<file path="src/rtl/seq_divider4_pkg.sv">
// Shared constants and types for the sequential 4-bit restoring divider.
//   state_e   : FSM encoding (IDLE, CALC, FIN, HOLD) in 2 bits
//   DIV_WIDTH : operand width
//   DIV_ITERS : number of CALC iterations, one per quotient bit
package seq_divider4_pkg;

  localparam int unsigned DIV_WIDTH = 4;
  localparam int unsigned DIV_ITERS = 4;

  typedef enum logic [1:0] {
    StIdle = 2'd0,  // ready, no result yet
    StCalc = 2'd1,  // iterating
    StFin  = 2'd2,  // done pulse
    StHold = 2'd3   // ready, previous result still valid
  } state_e;

  // Reference result for a nonzero divisor is reached after exactly DIV_ITERS steps.
  function automatic logic [1:0] last_iter();
    return 2'(DIV_ITERS - 1);
  endfunction

endpackage

</file>
<file path="src/rtl/ripple_carry_adder4.sv">
// 4-bit ripple-carry adder from the small-arithmetic library.
//   p  : addend A
//   q  : addend B
//   c0 : carry-in
//   r  : {carry-out, sum[3:0]}
module ripple_carry_adder4 (
  input  logic [3:0] p,
  input  logic [3:0] q,
  input  logic       c0,
  output logic [4:0] r
);

  logic [4:0] c;

  assign c[0] = c0;

  for (genvar i = 0; i < 4; i++) begin : g_fa
    assign r[i]   = p[i] ^ q[i] ^ c[i];
    assign c[i+1] = (p[i] & q[i]) | (c[i] & (p[i] ^ q[i]));
  end

  assign r[4] = c[4];

endmodule

</file>
<file path="src/rtl/seq_divider4.sv">
// Multi-cycle 4-bit unsigned restoring divider with start/busy/done handshake.
// One trial subtraction per cycle through ripple_carry_adder4 (subtract mode).
//   clk           : rising-edge clock
//   rst_n         : asynchronous active-low reset
//   start_i       : request a division (sampled in IDLE/HOLD only)
//   dividend_i    : unsigned dividend, captured with start
//   divisor_i     : unsigned divisor, captured with start
//   busy_o        : high while iterating
//   done_o        : one-cycle pulse when results become valid
//   quotient_o    : quotient, updated on FIN entry and held
//   remainder_o   : remainder, updated on FIN entry and held
//   div_by_zero_o : set with done when the captured divisor was 0
module seq_divider4
  import seq_divider4_pkg::*;
(
  input  logic                 clk,
  input  logic                 rst_n,
  input  logic                 start_i,
  input  logic [DIV_WIDTH-1:0] dividend_i,
  input  logic [DIV_WIDTH-1:0] divisor_i,
  output logic                 busy_o,
  output logic                 done_o,
  output logic [DIV_WIDTH-1:0] quotient_o,
  output logic [DIV_WIDTH-1:0] remainder_o,
  output logic                 div_by_zero_o
);

  state_e               state_q;
  logic [1:0]           cnt_q;
  logic [DIV_WIDTH-1:0] d_q;
  logic [DIV_WIDTH-1:0] q_q;
  // R is conceptually 5 bits, but its MSB is always 0 after an iteration:
  // a kept trial clears it and a restored S only happens when S[4] was 0.
  logic [DIV_WIDTH-1:0] r_q;

  logic                 busy_q;
  logic                 done_q;
  logic [DIV_WIDTH-1:0] quotient_q;
  logic [DIV_WIDTH-1:0] remainder_q;
  logic                 dbz_q;

  logic [DIV_WIDTH:0]   s;
  logic [DIV_WIDTH-1:0] add_p;
  logic [DIV_WIDTH-1:0] add_q;
  logic [DIV_WIDTH:0]   add_r;
  logic                 trial_ok;
  logic [DIV_WIDTH-1:0] r_d;
  logic [DIV_WIDTH-1:0] q_d;

  // Trial subtraction S[3:0] - D as S[3:0] + ~D + 1.
  ripple_carry_adder4 u_adder (
    .p  (add_p),
    .q  (add_q),
    .c0 (1'b1),
    .r  (add_r)
  );

  always_comb begin
    s        = {r_q, q_q[DIV_WIDTH-1]};
    add_p    = s[DIV_WIDTH-1:0];
    add_q    = ~d_q;
    // S[4]=1 means S >= 16 > D, so the trial cannot go negative.
    trial_ok = s[DIV_WIDTH] | add_r[DIV_WIDTH];
    r_d      = trial_ok ? add_r[DIV_WIDTH-1:0] : s[DIV_WIDTH-1:0];
    q_d      = {q_q[DIV_WIDTH-2:0], trial_ok};
  end

  always_ff @(posedge clk or negedge rst_n) begin
    if (!rst_n) begin
      state_q     <= StIdle;
      cnt_q       <= '0;
      d_q         <= '0;
      q_q         <= '0;
      r_q         <= '0;
      busy_q      <= 1'b0;
      done_q      <= 1'b0;
      quotient_q  <= '0;
      remainder_q <= '0;
      dbz_q       <= 1'b0;
    end else begin
      unique case (state_q)
        StIdle, StHold: begin
          done_q <= 1'b0;
          if (start_i) begin
            d_q   <= divisor_i;
            q_q   <= dividend_i;
            r_q   <= '0;
            cnt_q <= '0;
            if (divisor_i == '0) begin
              // Divide by zero resolves immediately with a fixed response.
              state_q     <= StFin;
              busy_q      <= 1'b0;
              done_q      <= 1'b1;
              quotient_q  <= '1;
              remainder_q <= dividend_i;
              dbz_q       <= 1'b1;
            end else begin
              state_q <= StCalc;
              busy_q  <= 1'b1;
            end
          end
        end

        StCalc: begin
          q_q   <= q_d;
          r_q   <= r_d;
          cnt_q <= cnt_q + 2'd1;
          if (cnt_q == last_iter()) begin
            // Final iteration: publish this step's results directly.
            state_q     <= StFin;
            busy_q      <= 1'b0;
            done_q      <= 1'b1;
            quotient_q  <= q_d;
            remainder_q <= r_d;
            dbz_q       <= 1'b0;
          end
        end

        StFin: begin
          done_q  <= 1'b0;
          state_q <= StHold;
        end

        default: begin
          state_q <= StIdle;
          busy_q  <= 1'b0;
          done_q  <= 1'b0;
        end
      endcase
    end
  end

  assign busy_o        = busy_q;
  assign done_o        = done_q;
  assign quotient_o    = quotient_q;
  assign remainder_o   = remainder_q;
  assign div_by_zero_o = dbz_q;

endmodule

</file>
<file path="config.mk">
export PLATFORM = ihp-sg13g2
export DESIGN_NAME = seq_divider4
export DESIGN_NICKNAME = d
export VERILOG_FILES = /design/src/rtl/seq_divider4_pkg.sv /design/src/rtl/ripple_carry_adder4.sv /design/src/rtl/seq_divider4.sv
export SDC_FILE = /design/constraint.sdc
export NUM_CORES = 1
export LEC_CHECK = 0
export BUFFER_PORTS_ARGS = -buffer_cell sg13g2_buf_2
export CORE_ASPECT_RATIO = 0.7
export CORE_MARGIN = 20
export CORE_UTILIZATION = 44
export DETAILED_ROUTE_END_ITERATION = 8
export PLACE_DENSITY_LB_ADDON = 0.05
export SLEW_MARGIN = 20
export SYNTH_ARGS = -nofsm -noshare
export SYNTH_HDL_FRONTEND = slang
export SYNTH_SLANG_ARGS = --single-unit
export TNS_END_PERCENT = 10
</file>
<file path="constraint.sdc">
create_clock -name clk -period 0.9 [get_ports clk]
set_input_delay 0.135 -clock clk [delete_from_list [all_inputs] [get_ports clk]]
set_output_delay 0.135 -clock clk [all_outputs]
set_load 0.01 [all_outputs]
</file>
<file path="ihp-sg13g2_excerpts/config.mk">
# Excerpt of ihp-sg13g2/config.mk
# The design's config.mk overrides what is set with ?=.
export DONT_USE_CELLS += \
sg13g2_lgcp_1 \
sg13g2_sighold \
sg13g2_slgcp_1 \
sg13g2_dfrbp_2
export CORE_MARGIN ?= 17.5
export PLACE_DENSITY ?= 0.65
export MIN_ROUTING_LAYER    ?= Metal2
export MAX_ROUTING_LAYER    ?= Metal5
</file>
<file path="ihp-sg13g2_excerpts/tech.lef">
# Excerpt of ihp-sg13g2/lef/sg13g2_tech.lef
LAYER Metal1
  TYPE ROUTING ;
  DIRECTION HORIZONTAL ;
  PITCH 0.42 ;
  WIDTH 0.16 ;
END Metal1
LAYER Metal2
  TYPE ROUTING ;
  DIRECTION VERTICAL ;
  PITCH 0.48 ;
  WIDTH 0.20 ;
END Metal2
LAYER Metal3
  TYPE ROUTING ;
  DIRECTION HORIZONTAL ;
  PITCH 0.42 ;
  WIDTH 0.20 ;
END Metal3
LAYER Metal4
  TYPE ROUTING ;
  DIRECTION VERTICAL ;
  PITCH 0.48 ;
  WIDTH 0.20 ;
END Metal4
LAYER Metal5
  TYPE ROUTING ;
  DIRECTION HORIZONTAL ;
  PITCH 0.42 ;
  WIDTH 0.20 ;
END Metal5
# Excerpt of ihp-sg13g2/lef/sg13g2_stdcell.lef
SITE CoreSite
  CLASS CORE ;
  SIZE 0.48 BY 3.78 ;
END CoreSite
</file>
<file path="ihp-sg13g2_excerpts/setRC.tcl">
# Excerpt of ihp-sg13g2/setRC.tcl
# Resistance in kohm and capacitance in pF, per um of wire. Final timing uses extracted values instead.
set_layer_rc -layer Metal2 -resistance 2.53519E-03 -capacitance 1.69121E-04
set_layer_rc -layer Metal3 -resistance 1.54329E-03 -capacitance 1.82832E-04
set_layer_rc -layer Metal4 -resistance 6.31424E-04 -capacitance 1.66454E-04
set_layer_rc -layer Metal5 -resistance 6.84051E-04 -capacitance 8.57431E-05
set_wire_rc -signal -resistance 2.07259E-03 -capacitance 1.73072E-04
set_wire_rc -clock -resistance 2.48603E-03 -capacitance 1.44812E-04
</file>
<file path="ihp-sg13g2_excerpts/cells.lib">
/* Excerpt of the cell library that the flow read, with its values unchanged. It holds, for a
   selection of cell families, the type with the most total area after synthesis of the first run.
   Some cells of the worst setup path after layout of the first run are included. Some of that
   path's arcs have their delay table, with only the index points near the path's slews and loads.
   Where several tables fit an arc's edges, the slowest sets its delay; tables that set no delay on
   this path are left out. The other tables are samples, cut to their first index points. Everything
   else is left out. */
/* ihp-sg13g2/lib/sg13g2_stdcell_typ_1p20V_25C.lib */
library (sg13g2_stdcell_typ_1p20V_25C) {
  delay_model : table_lookup;
  capacitive_load_unit (1,pf);
  leakage_power_unit : "1pW";
  time_unit : "1ns";
  voltage_unit : "1V";
  input_threshold_pct_fall : 50;
  input_threshold_pct_rise : 50;
  nom_temperature : 25;
  nom_voltage : 1.2;
  output_threshold_pct_fall : 50;
  output_threshold_pct_rise : 50;
  slew_lower_threshold_pct_fall : 20;
  slew_lower_threshold_pct_rise : 20;
  slew_upper_threshold_pct_fall : 80;
  slew_upper_threshold_pct_rise : 80;
  operating_conditions (sg13g2_stdcell_typ_1p20V_25C) {
    process : 1;
    temperature : 25;
    voltage : 1.2;
  }
  lu_table_template (TIMING_DELAY_7x7ds1) {
    variable_1 : input_net_transition;
    variable_2 : total_output_net_capacitance;
  }
  power_lut_template (passive_POWER_7x1ds1) {
    variable_1 : input_transition_time;
  }
  cell (sg13g2_a21oi_1) {
    area : 9.072;
    cell_leakage_power : 114.477;
    pin (Y) {
      direction : "output";
      function : "!((A1*A2)+B1)";
    }
    pin (A1) {
      direction : "input";
      capacitance : 0.00301392;
      rise_capacitance : 0.00298592;
      fall_capacitance : 0.00304192;
    }
    pin (A2) {
      direction : "input";
      capacitance : 0.00304949;
      rise_capacitance : 0.00309582;
      fall_capacitance : 0.00300316;
    }
    pin (B1) {
      direction : "input";
      capacitance : 0.00287829;
      rise_capacitance : 0.0029488;
      fall_capacitance : 0.00280779;
    }
  }
  cell (sg13g2_a221oi_1) {
    area : 14.5152;
    pin (Y) {
      direction : "output";
      function : "!((A1*A2)+(B1*B2)+C1)";
      timing () {
        related_pin : "C1";
        timing_sense : negative_unate;
        timing_type : combinational;
        when : "(!A1 * !A2 * B1 * !B2)";
        cell_fall (TIMING_DELAY_7x7ds1) {
          index_1 ("0.0186, 0.0966");
          index_2 ("0.001, 0.0234");
          values ( \
            "0.0251661, 0.0766591", \
            "0.0502462, 0.123242" \
          );
        }
      }
    }
    pin (A1) {
      direction : "input";
      capacitance : 0.00296655;
      rise_capacitance : 0.00294125;
      fall_capacitance : 0.00299185;
    }
    pin (A2) {
      direction : "input";
      capacitance : 0.00300247;
      rise_capacitance : 0.00305076;
      fall_capacitance : 0.00295419;
    }
    pin (B1) {
      direction : "input";
      capacitance : 0.00292453;
      rise_capacitance : 0.00291621;
      fall_capacitance : 0.00293285;
    }
    pin (B2) {
      direction : "input";
      capacitance : 0.00302059;
      rise_capacitance : 0.00308525;
      fall_capacitance : 0.00295594;
    }
    pin (C1) {
      direction : "input";
      capacitance : 0.0028559;
      rise_capacitance : 0.00293337;
      fall_capacitance : 0.00277843;
    }
  }
  cell (sg13g2_buf_2) {
    area : 9.072;
    pin (X) {
      direction : "output";
      function : "A";
      timing () {
        related_pin : "A";
        timing_sense : positive_unate;
        timing_type : combinational;
        cell_fall (TIMING_DELAY_7x7ds1) {
          index_1 ("0.0186, 0.0966, 0.174");
          index_2 ("0.001, 0.0468, 0.078");
          values ( \
            "0.0610477, 0.122568, 0.157706", \
            "0.0973287, 0.160149, 0.195372", \
            "0.121182, 0.185907, 0.221283" \
          );
        }
      }
    }
    pin (A) {
      direction : "input";
      capacitance : 0.00261926;
      rise_capacitance : 0.002663;
      fall_capacitance : 0.00257552;
    }
  }
  cell (sg13g2_dfrbpq_1) {
    area : 48.9888;
    cell_leakage_power : 510.516;
    pin (Q) {
      direction : "output";
      function : "IQ";
      timing () {
        related_pin : "CLK";
        timing_sense : non_unate;
        timing_type : rising_edge;
        cell_fall (TIMING_DELAY_7x7ds1) {
          index_1 ("0.0186, 0.0966");
          index_2 ("0.001, 0.0234");
          values ( \
            "0.154285, 0.209118", \
            "0.191894, 0.246853" \
          );
        }
      }
    }
    pin (CLK) {
      direction : "input";
      capacitance : 0.00276968;
      rise_capacitance : 0.00296935;
      fall_capacitance : 0.00253673;
      internal_power () {
        rise_power (passive_POWER_7x1ds1) {
          index_1 ("0.0186, 0.0966");
          values ( \
            "0.0110468, 0.0106605" \
          );
        }
      }
    }
    pin (D) {
      direction : "input";
      capacitance : 0.00141962;
      rise_capacitance : 0.00140953;
      fall_capacitance : 0.00142972;
    }
    pin (RESET_B) {
      direction : "input";
      capacitance : 0.00508666;
      rise_capacitance : 0.00509659;
      fall_capacitance : 0.00507838;
    }
    ff (IQ,IQN) {
      clear : "RESET_B'";
      clocked_on : "CLK";
      next_state : "D";
    }
  }
  cell (sg13g2_nand2_1) {
    area : 7.2576;
    cell_leakage_power : 81.2456;
    pin (Y) {
      direction : "output";
      function : "!(A*B)";
    }
    pin (A) {
      direction : "input";
      capacitance : 0.00288593;
      rise_capacitance : 0.00292764;
      fall_capacitance : 0.00284422;
    }
    pin (B) {
      direction : "input";
      capacitance : 0.00297812;
      rise_capacitance : 0.00309603;
      fall_capacitance : 0.0028602;
    }
  }
  cell (sg13g2_nand3_1) {
    area : 9.072;
    pin (Y) {
      direction : "output";
      function : "!(A*B*C)";
      timing () {
        related_pin : "A";
        timing_sense : negative_unate;
        timing_type : combinational;
        cell_fall (TIMING_DELAY_7x7ds1) {
          index_1 ("0.174, 0.3294");
          index_2 ("0.001, 0.0234");
          values ( \
            "0.0856332, 0.252329", \
            "0.108146, 0.311207" \
          );
        }
      }
    }
    pin (A) {
      direction : "input";
      capacitance : 0.00287977;
      rise_capacitance : 0.00291574;
      fall_capacitance : 0.0028438;
    }
    pin (B) {
      direction : "input";
      capacitance : 0.00300949;
      rise_capacitance : 0.00311491;
      fall_capacitance : 0.00290407;
    }
    pin (C) {
      direction : "input";
      capacitance : 0.00297917;
      rise_capacitance : 0.00310025;
      fall_capacitance : 0.00285809;
    }
  }
  cell (sg13g2_nor2b_2) {
    area : 12.7008;
    pin (Y) {
      direction : "output";
      function : "!(A+!B_N)";
      timing () {
        related_pin : "B_N";
        timing_sense : positive_unate;
        timing_type : combinational;
        cell_fall (TIMING_DELAY_7x7ds1) {
          index_1 ("0.0186, 0.0966");
          index_2 ("0.001, 0.0468");
          values ( \
            "0.0700496, 0.129777", \
            "0.10684, 0.167617" \
          );
        }
      }
    }
    pin (A) {
      direction : "input";
      capacitance : 0.00567165;
      rise_capacitance : 0.00582798;
      fall_capacitance : 0.00551533;
    }
    pin (B_N) {
      direction : "input";
      capacitance : 0.00268047;
      rise_capacitance : 0.00272502;
      fall_capacitance : 0.00263592;
    }
  }
  cell (sg13g2_o21ai_1) {
    area : 9.072;
    cell_leakage_power : 126.64;
    pin (Y) {
      direction : "output";
      function : "!((A1+A2)*B1)";
      timing () {
        related_pin : "A1";
        timing_sense : negative_unate;
        timing_type : combinational;
        cell_rise (TIMING_DELAY_7x7ds1) {
          index_1 ("0.0186, 0.0966");
          index_2 ("0.001, 0.0234");
          values ( \
            "0.0668415, 0.223627", \
            "0.0953483, 0.256032" \
          );
        }
      }
    }
    pin (A1) {
      direction : "input";
      capacitance : 0.00337155;
      rise_capacitance : 0.00346418;
      fall_capacitance : 0.00327892;
    }
    pin (A2) {
      direction : "input";
      capacitance : 0.0033406;
      rise_capacitance : 0.00352754;
      fall_capacitance : 0.00315366;
    }
    pin (B1) {
      direction : "input";
      capacitance : 0.00320963;
      rise_capacitance : 0.00329962;
      fall_capacitance : 0.00311964;
    }
  }
}
</file>
The excerpt's cells in the synthesized netlist of the first run.
Cells by type: dfrbpq_1 (count 27, area 1322.7 um^2); nand2_1 (count 22, area 159.7 um^2); a21oi_1 (count 16, area 145.2 um^2); o21ai_1 (count 11, area 99.8 um^2); nand3_1 (count 8, area 72.6 um^2); a221oi_1 (count 4, area 58.1 um^2); nor2b_2 (count 2, area 25.4 um^2); buf_2 (count 2, area 18.1 um^2); types not in the excerpt (20) (count 67, area 638.4 um^2); all cells (count 159, area 2539.9 um^2).

Slew, load and delay along the final worst setup path of the first run. Extracted parasitics: loads include the wires, and delays are computed at the effective capacitance, not at the whole load.

Kind: flip-flop to flip-flop. Launch clock arrival: 0.1940 ns.

Arc by arc: dfrbpq_1 (timing arc CLK to Q, transitions rise to fall, wire delay to the input 0.0000 ns, slew at the input 0.0501 ns, load capacitance 0.0071 pF, cell delay 0.1843 ns, output arrival 0.3784 ns); nor2b_2 (timing arc B_N to Y, transitions fall to fall, wire delay to the input 0.0001 ns, slew at the input 0.0308 ns, load capacitance 0.0134 pF, cell delay 0.0919 ns, output arrival 0.4704 ns); o21ai_1 (timing arc A1 to Y, transitions fall to rise, wire delay to the input 0.0001 ns, slew at the input 0.0373 ns, load capacitance 0.0170 pF, cell delay 0.1858 ns, output arrival 0.6563 ns); nand3_1 (timing arc A to Y, transitions rise to fall, wire delay to the input 0.0002 ns, slew at the input 0.1953 ns, load capacitance 0.0062 pF, cell delay 0.1281 ns, output arrival 0.7846 ns); buf_1 (timing arc A to X, transitions fall to fall, wire delay to the input 0.0000 ns, slew at the input 0.0992 ns, load capacitance 0.0056 pF, cell delay 0.0977 ns, output arrival 0.8824 ns); a21oi_1 (timing arc A2 to Y, transitions fall to rise, wire delay to the input 0.0001 ns, slew at the input 0.0291 ns, load capacitance 0.0062 pF, cell delay 0.0895 ns, output arrival 0.9720 ns); a221oi_1 (timing arc C1 to Y, transitions rise to fall, wire delay to the input 0.0001 ns, slew at the input 0.0792 ns, load capacitance 0.0031 pF, cell delay 0.0510 ns, output arrival 1.0230 ns); buf_2 (timing arc A to X, transitions fall to fall, wire delay to the input 0.0000 ns, slew at the input 0.0740 ns, load capacitance 0.0123 pF, cell delay 0.1021 ns, output arrival 1.1252 ns); o21ai_1 (timing arc A2 to Y, transitions fall to rise, wire delay to the input 0.0003 ns, slew at the input 0.0326 ns, load capacitance 0.0029 pF, cell delay 0.0775 ns, output arrival 1.2030 ns).

Data arrival time: 1.2030 ns. Required time: 0.9689 ns. Path slack: -0.2341 ns.

==> flow_summary.yaml, run 1 <==
power_and_ir_drop:
  power_leakage_nw: 156.9
  p_per_area_nw_per_um2: 1649
  total_power_mw: 5.351
  ir_worst_vdd_mv: 10.61
drt:
  drtAntennaViolNets: 0
  wl_mm: 5.054
  route.detailed.wl_per_inst_um: 21.51
  route.detailed.drc: 0
  vias: 1314
  drt_first_pass_iters: 4
  via_per_inst: 5.591
  drt_iter0_markers: 45
run_status:
  outcome: "finished, violations left"
  violations: "negative setup slack"
synthesis:
  netlist_top_cells_area: "dfrbpq_1, nand2_1, a21oi_1"
  yosysWarnings: 1
  synth_top_area_share_pct: 52.08
  synth_seq_cells: 27
  yosys-top-cells-count: "dfrbpq_1, nand2_1, a21oi_1, inv_1"
  synth-main-ff-cell: "dfrbpq_1"
  synthCells: 159
  netlist_area_um2: 2540
  synth_nets: 170
  ys_types: 28
  syn_area_per_cell_um2: 15.98
  synth_top_cell_by_area: "dfrbpq_1"
  yosysMostFrequentCell: "dfrbpq_1"
  ys_seq_area_share_pct: 52.08
global_routing:
  grt.total_usage_pct: 5.526
  grt.overflow.total: 0
  grt_pass1_vias: 1405
  antenna_found_initial: 0
  grt_first_pass_wirelength_mm: 8.611
  grt_max_degree: 9
timing:
  post-route-period-util_pct: 126.0
  layout_setup_ws_ps: -234.1
  clock_skew_ps: 3.143
  slew_violations: 0
  finalSetupViolCount: 10
  relSlewSlack_pct: 91.87
  max_freq_ghz: 0.8818
  period_needed_ps: 1134
  hold_ws_ps: 163.0
  rsz0062_at_grt: "true"
  hold_viol_final: 0
  worst_pin_slew_ps: 204.0
  finalSetupTns_ps: -1294
  drv_fanout: 0
layout:
  antenna_cells: 0
  finalNonFillerCells: 235
  final_area_um2: 3244
  layout-drive-gt1-share_pct: 24.26
  final_core_util_pct: 59.44
  area.growth.synth_to_final_pct: 27.71
  layout.nets: 247
critical_path:
  cp_max_fo: 4
  endpoint_kind: "flip-flop"
  slowest_delay_ps: 190
  path_common_cell: "o21ai_1"
  cp_num_buf_inv: 2
  cpMaxStageDelayCell: "o21ai_1"
  cp.required_ps: 970
  critPathLaunchType: "flip-flop"
  crit_arrival_ps: 1200
  critical_path_class: "reg -> reg"
  crit_chain: "nor2b_2 -> o21ai_1 -> nand3_1 -> buf_1 -> a21oi_1 -> a221oi_1 -> buf_2 -> o21ai_1"
  path_delay_family: "compound AO/OA/AOI/OAI gates"
cts:
  cts_root_buffer: "buf_4"
  cts_buffers: 5
  clk_pin_slew_ps: 50
  cts_hold_buf: 0
  cts_max_level: 2
  cts_num_sinks: 27
  cts_tree: "done"
  insertion_delay_ps: 190
  cts_buffer_depth: 2
die:
  die_x_um: 130.8
  pin_count: 22
  rows: 16
  die_height_um: 103.6
  core_um2: 5458
  die_area_um2: 13550
  taps: 0
  initial_core_util_pct: 46.54
place:
  dp_cells: 226
  io_buffers: 21
  dp_hpwl_mm: 4.013
  place_congestion: 0.4999
  placed_area_um2: 3079
  dp_slack_ps: -232.4
worst_hold_path:
  hold_class: "in -> async"
run:
  cap_violations: 0
[sequential cells by signal (all words and copies together), names as in the netlist]
| signal | flops |
|---|---|
| d_q | 4 |
| q_q | 4 |
| quotient_o | 4 |
| r_q | 4 |
| remainder_o | 4 |
| cnt_q | 2 |
| state_q | 2 |
| busy_o | 1 |
| div_by_zero_o | 1 |
| done_o | 1 |
[where the power goes]
| part | total, mW | internal [mW] | switching, mW |
|---|---|---|---|
| Clock | 0.463 | 0.209 | 0.253 |
| Sequential | 2.51 | 2.34 | 0.168 |
| Combinational | 2.38 | 1.18 | 1.20 |
| Total | 5.35 | 3.72 | 1.63 |
[layout by cell type (no fill, tap or decap), types with 2 or more instances in the layout]
cell / count
mux2_1: 5
a21oi_2: 2
a22oi_1: 6
a221oi_1: 4
and2_1: 3
nor2_1: 9
nor2b_2: 4
dfrbpq_1: 25
buf_8: 2
inv_1: 17
a21o_1: 2
o21ai_1: 11
nand2_1: 22
buf_4: 6
nor3_1: 2
dfrbpq_2: 2
a21oi_1: 15
nor2_2: 2
nand2b_1: 5
buf_1: 36
or2_1: 2
buf_2: 35
nand3_1: 8
[kinds of logic after synthesis]
kind of cell | Yosys count | synth area share [%]
AOI/OAI and AO/OA | 40 | 16.06
buffers and inverters | 21 | 5.643
muxes | 6 | 4.358
DFF | 27 | 52.08
and+or+nand+nor | 64 | 21.29
xor gates and xnor gates | 1 | 0.5715
[layer usage]
layer,wire (µm),track usage (%),up-vias,share of wire (%)
Metal1,-,-,714,-
Metal2,2886,14.73,579,57
Metal3,2069,8.282,21,41
Metal4,98,0,0,1.9
Metal5,0,0,-,0
[final cells by class]
type / count / area, µm²
clock buffer: 5 / 72.58
clock inverter: 1 / 5.443
fill: 298 / 2214
inverter: 17 / 97.98
multi-input combinational: 111 / 1101
sequential: 27 / 1326
timing repair buffer: 74 / 640.5
[path summary, 6_finish.rpt]
| kind | startpoint | end | slack, ps | depth (start not counted) |
|---|---|---|---|---|
| max | d_q[0] | remainder_o[2] | -230 | 8 |
| min | rst_n | remainder_o[0] | 160 | 1 |
| max reg2reg | d_q[0] | remainder_o[2] | -230 | 8 |
| min reg2reg | div_by_zero_o | div_by_zero_o | 290 | 2 |
| max in group asynchronous | rst_n | remainder_o[1] | 530 | 2 |
| min in group clk | dividend_i[0] | remainder_o[0] | 180 | 3 |
[what timing repair did]
action | 4_1_cts | 5_1_grt
pin swaps | 11 | 8
resized for setup | 9 | 9
setup buffers | 2 | 1
setup endpoints to repair | 20 | 26
hold endpoints to repair | 0 | 0
(Power assumes the default switching activity.)
==> run 2: changes to the inputs <==
- RECOVER_POWER: unset -> 25
==> flow_summary.yaml, run 2 (synthesis results as in run 1) <==
worst_hold_path:
  min_to: "remainder_o[0]"
  hold_class: "in -> reg"
  worstHoldStart: "dividend_i[0]"
  min_path_cells: 3
drt:
  drt_iter0_markers: 53
  route.detailed.drc: 0
  vias: 1318
  route.detailed.wl_per_inst_um: 21.51
  drt_first_pass_iters: 4
  via_per_inst: 5.609
  drtAntennaViolNets: 0
  wl_mm: 5.055
layout:
  area.growth.synth_to_final_pct: 27.57
  final_core_util_pct: 59.38
  antenna_cells: 0
  final_common_cell: "buf_1"
  final_area_um2: 3241
  final_cell_mix: "buf_1, buf_2, dfrbpq_1"
  n_fill_cell: 300
  layout.nets: 247
  layout-drive-gt1-share_pct: 23.40
die:
  initial_core_util_pct: 46.54
  rows: 16
  die_x_um: 130.8
  core_um2: 5458
  pin_count: 22
  die_height_um: 103.6
  taps: 0
  die_area_um2: 13550
timing:
  finalSetupViolCount: 10
  worst_pin_slew_ps: 204.0
  relSlewSlack_pct: 91.87
  drv_fanout: 0
  period_needed_ps: 1134
  rsz0062_at_grt: "true"
  max_freq_ghz: 0.8818
  slew_violations: 0
  layout_setup_ws_ps: -234.1
  clock_skew_ps: 3.125
  post-route-period-util_pct: 126.0
  hold_viol_final: 0
global_routing:
  grt_max_degree: 9
  grt.overflow.total: 0
  grt_use_metal3_pct: 8.282
  grtUsagemetal4_pct: 0
  antenna_found_initial: 0
  grt.total_usage_pct: 5.526
  grt_first_pass_wirelength_mm: 8.611
  grt_busiest_layer: "Metal2"
  grt_pass1_vias: 1405
  grt_use_metal2_pct: 14.73
power_and_ir_drop:
  power_leakage_nw: 156.8
  p_per_area_nw_per_um2: 1651
  ir_worst_vdd_mv: 10.61
place:
  dp_hpwl_mm: 4.013
  placed_area_um2: 3079
  io_buffers: 21
  dp_slack_ps: -232.4
  place_congestion: 0.4999
critical_path:
  r2r_cells: 8
  critical_path_class: "reg -> reg"
  reg2reg_from: "d_q[0]"
  cpMaxStageDelayCell: "o21ai_1"
  crit_arrival_ps: 1200
  path_common_cell: "o21ai_1"
  cp.required_ps: 970
  r2r_slack_ps: -230
  endpoint_kind: "flip-flop"
  slowest_delay_ps: 190
  critPathLaunchType: "flip-flop"
  r2r-end: "remainder_o[2]"
  crit_chain: "nor2b_2 -> o21ai_1 -> nand3_1 -> buf_1 -> a21oi_1 -> a221oi_1 -> buf_2 -> o21ai_1"
  cp_max_fo: 4
cts:
  cts_buffers: 5
  cts_root_buffer: "buf_4"
  cts_tree: "done"
  cts_buffer_depth: 2
  insertion_delay_ps: 190
  clk_pin_slew_ps: 50
  cts_hold_buf: 0
  cts_max_level: 2
  cts_num_sinks: 27
run_status:
  violations: "negative setup slack"
  outcome: "finished, violations left"
run:
  cap_violations: 0
## run 2: cell count changes in the layout (fill, tap and decap cells not counted)
cell,previous run,this run
buf_2,35,33
buf_1,36,38
## run 2: worst max path at each step
| stage | from | endpoint | slack [ps] | depth (start not counted) |
|---|---|---|---|---|
| after CTS | d_q[0] | r_q[2] | -230 | 8 |
| after global placement | d_q[0] | remainder_o[2] | -160 | 6 |
| after floorplan | d_q[0] | r_q[2] | -90 | 6 |
| after detailed placement | d_q[0] | remainder_o[2] | -230 | 6 |
| after global routing | d_q[0] | remainder_o[2] | -310 | 8 |
| final | d_q[0] | remainder_o[2] | -230 | 8 |
## run 2: area by class of cell
type                       instances  area (µm²)  share of cell area, %
clock buffer                       5       72.58                  2.240
inverter                          17       97.98                  3.024
sequential                        27        1326                  40.93
clock inverter                     1       5.443                 0.1680
multi-input combinational        111        1101                  33.99
timing repair buffer              74       636.9                  19.65
## run 2: report_power, final
| part | total [mW] | switching [mW] | internal [mW] |
|---|---|---|---|
| logic | 2.38 | 1.20 | 1.18 |
| clock network | 0.463 | 0.253 | 0.209 |
| registers | 2.51 | 0.168 | 2.34 |
## run 2: what timing repair did
| item | in CTS | in global routing |
|---|---|---|
| setup endpoints to repair | 20 | 26 |
| gates resized for setup | 9 | 9 |
| setup buffers | 2 | 1 |
| pin swaps | 11 | 8 |
## run 2: worst max-delay path, delay by kind of cell (launching register included)
family | cells | cell delay, ps
DFF | 1 | 180
AOI/OAI and AO/OA | 4 | 410
and+or+nand+nor | 2 | 220
buffers and inverters | 2 | 200
## run 2: per-layer routing
metal | vias up | wire length, µm | part of all wire (%)
Metal5 | - | 0 | 0
Metal4 | 0 | 98 | 1.9
Metal3 | 21 | 2073 | 41
Metal2 | 582 | 2883 | 57
Metal1 | 715 | - | -
## run 2: per-stage QoR
stage	cells	total power, mW	setup TNS, ps	hold WS, ps
after detailed placement	226	4.724	-1867	276.2
after global placement	226	4.640	-1309	273.9
final	235	5.350	-1294	176.0
after CTS	234	5.298	-1212	161.0
after global routing	235	5.756	-2589	183.6
after floorplan	159	3.859	-672.1	232.0
==> run 3: changes to the inputs <==
- clock period: 0.9 -> 1.1 ns (I/O delays scaled with it)
==> flow_summary.yaml, run 3 (synthesis results as in run 1) <==
run:
  cap_violations: 0
layout:
  finalNonFillerCells: 211
  area.growth.synth_to_final_pct: 18.64
  antenna_cells: 0
  final_common_cell: "buf_1"
  layout.nets: 223
  n_fill_cell: 328
  final_area_um2: 3014
  layout-drive-gt1-share_pct: 19.91
  final_cell_mix: "buf_1, dfrbpq_1, buf_2"
critical_path:
  critical_path_class: "reg -> reg"
  cp_max_fo: 4
  slowest_delay_ps: 190
  critPathLaunchType: "flip-flop"
  cp.required_ps: 1170
  critPathLaunch: "d_q[0]"
  endpoint_kind: "flip-flop"
  crit_chain: "nor2b_2 -> o21ai_1 -> nand3_1 -> buf_1 -> buf_1 -> a21oi_2 -> a221oi_1 -> o21ai_1"
  cpMaxStageDelayCell: "dfrbpq_2"
  crit_arrival_ps: 1210
  reg2reg_from: "d_q[0]"
cts:
  cts_buffers: 5
  cts_root_buffer: "buf_4"
  insertion_delay_ps: 190
  cts_tree: "done"
  cts_max_level: 2
  cts_hold_buf: 0
  cts_buffer_depth: 2
  cts_num_sinks: 27
  clk_pin_slew_ps: 50
die:
  die_x_um: 130.8
  pin_count: 22
  rows: 16
  die_area_um2: 13550
  core_um2: 5458
  die_height_um: 103.6
  initial_core_util_pct: 46.54
  taps: 0
place:
  dp_hpwl_mm: 3.770
  dp_cells: 199
  place_congestion: 0.4965
  io_buffers: 21
  placed_area_um2: 2859
global_routing:
  grt_max_degree: 9
  antenna_found_initial: 0
  grt.overflow.total: 0
  grt.total_usage_pct: 5.249
  grt_first_pass_wirelength_mm: 8.020
  grt_pass1_vias: 1316
run_status:
  violations: "negative setup slack"
  outcome: "finished, violations left"
timing:
  hold_viol_final: 0
  clock_skew_ps: 4.445
  layout_setup_ws_ps: -44.98
  post-route-period-util_pct: 104.1
  max_freq_ghz: 0.8734
  finalSetupViolCount: 2
  slew_violations: 0
  relSlewSlack_pct: 90.19
  worst_pin_slew_ps: 245.9
  rsz0062_at_grt: "true"
  period_needed_ps: 1145
  drv_fanout: 0
drt:
  route.detailed.drc: 0
  drt_first_pass_iters: 6
  drt_iter0_markers: 56
  vias: 1243
  drtAntennaViolNets: 0
  route.detailed.wl_per_inst_um: 22.93
  wl_mm: 4.838
  via_per_inst: 5.891
power_and_ir_drop:
  ir_worst_vdd_mv: 6.640
  total_power_mw: 4.165
  power_leakage_nw: 163.3
  p_per_area_nw_per_um2: 1382
worst_hold_path:
  worstHoldStart: "divisor_i[3]"
  hold_class: "in -> reg"
==> run 3: cell count changes in the layout (fill, tap and decap cells not counted), sizes merged <==
cell	delta
buf	-24
==> run 3: repair_timing <==
action / CTS / global route
resized for setup: 2 / 8
pin swaps: 5 / 9
setup buffers: 4 / 2
gates cloned: 0 / 0
endpoints found under the hold margin: 0 / 0
setup endpoints to repair: 6 / 16
==> run 3: final cells by class <==
type                       instances  area, µm²  area share, %
sequential                        27       1326          44.01
multi-input combinational        111       1100          36.48
clock buffer                       5      72.58          2.408
clock inverter                     1      5.443         0.1806
timing repair buffer              50      411.9          13.67
inverter                          17      97.98          3.251
==> run 3: metrics by stage <==
| step | TNS (ps) | setup WS (ps) | util (%) | hold slack, ps |
|---|---|---|---|---|
| after floorplan | 0 | 106.8 | - | 262.0 |
| after global placement | -6.119 | -6.119 | 52.39 | 273.1 |
| after detailed placement | -116.1 | -62.65 | 52.39 | 276.8 |
| after CTS | -60.58 | -43.59 | 54.45 | 160.9 |
| after global routing | -732.0 | -134.2 | 55.22 | 157.6 |
| final | -74.74 | -44.98 | 55.22 | 166.0 |
==> run 3: worst max-delay path, delay by kind of cell (launching register included) <==
kind / cells / cell delay (ps)
buffers and inverters: 2 / 180
DFF: 1 / 190
and+or+nand+nor: 2 / 250
AOI/OAI and AO/OA: 4 / 390
==> run 3: metal layers <==
| layer | vias up | global-route usage [%] | wire (µm) | share of wire (%) |
|---|---|---|---|---|
| Metal2 | 548 | 13.42 | 2567 | 53 |
| Metal3 | 25 | 8.282 | 2159 | 45 |
| Metal5 | - | 0 | 4 | 0.083 |
| Metal1 | 668 | - | - | - |
| Metal4 | 2 | 0 | 107 | 2.2 |
==> run 3: report_power, final <==
part	switching, mW	internal, mW	total, mW
Sequential	0.177	1.91	2.09
Clock	0.207	0.171	0.378
Combinational	0.910	0.785	1.70
==> run 3: path summary, 6_finish.rpt <==
kind,to,cells after the start,slack [ps]
worst min-delay path,d_q[3],2,170
worst max-delay path,r_q[2],8,-40
worst max register to register,r_q[2],8,-40
min in group asynchronous,remainder_o[3],1,230
worst min register to register,quotient_o[2],2,290
max in group asynchronous,r_q[1],2,550
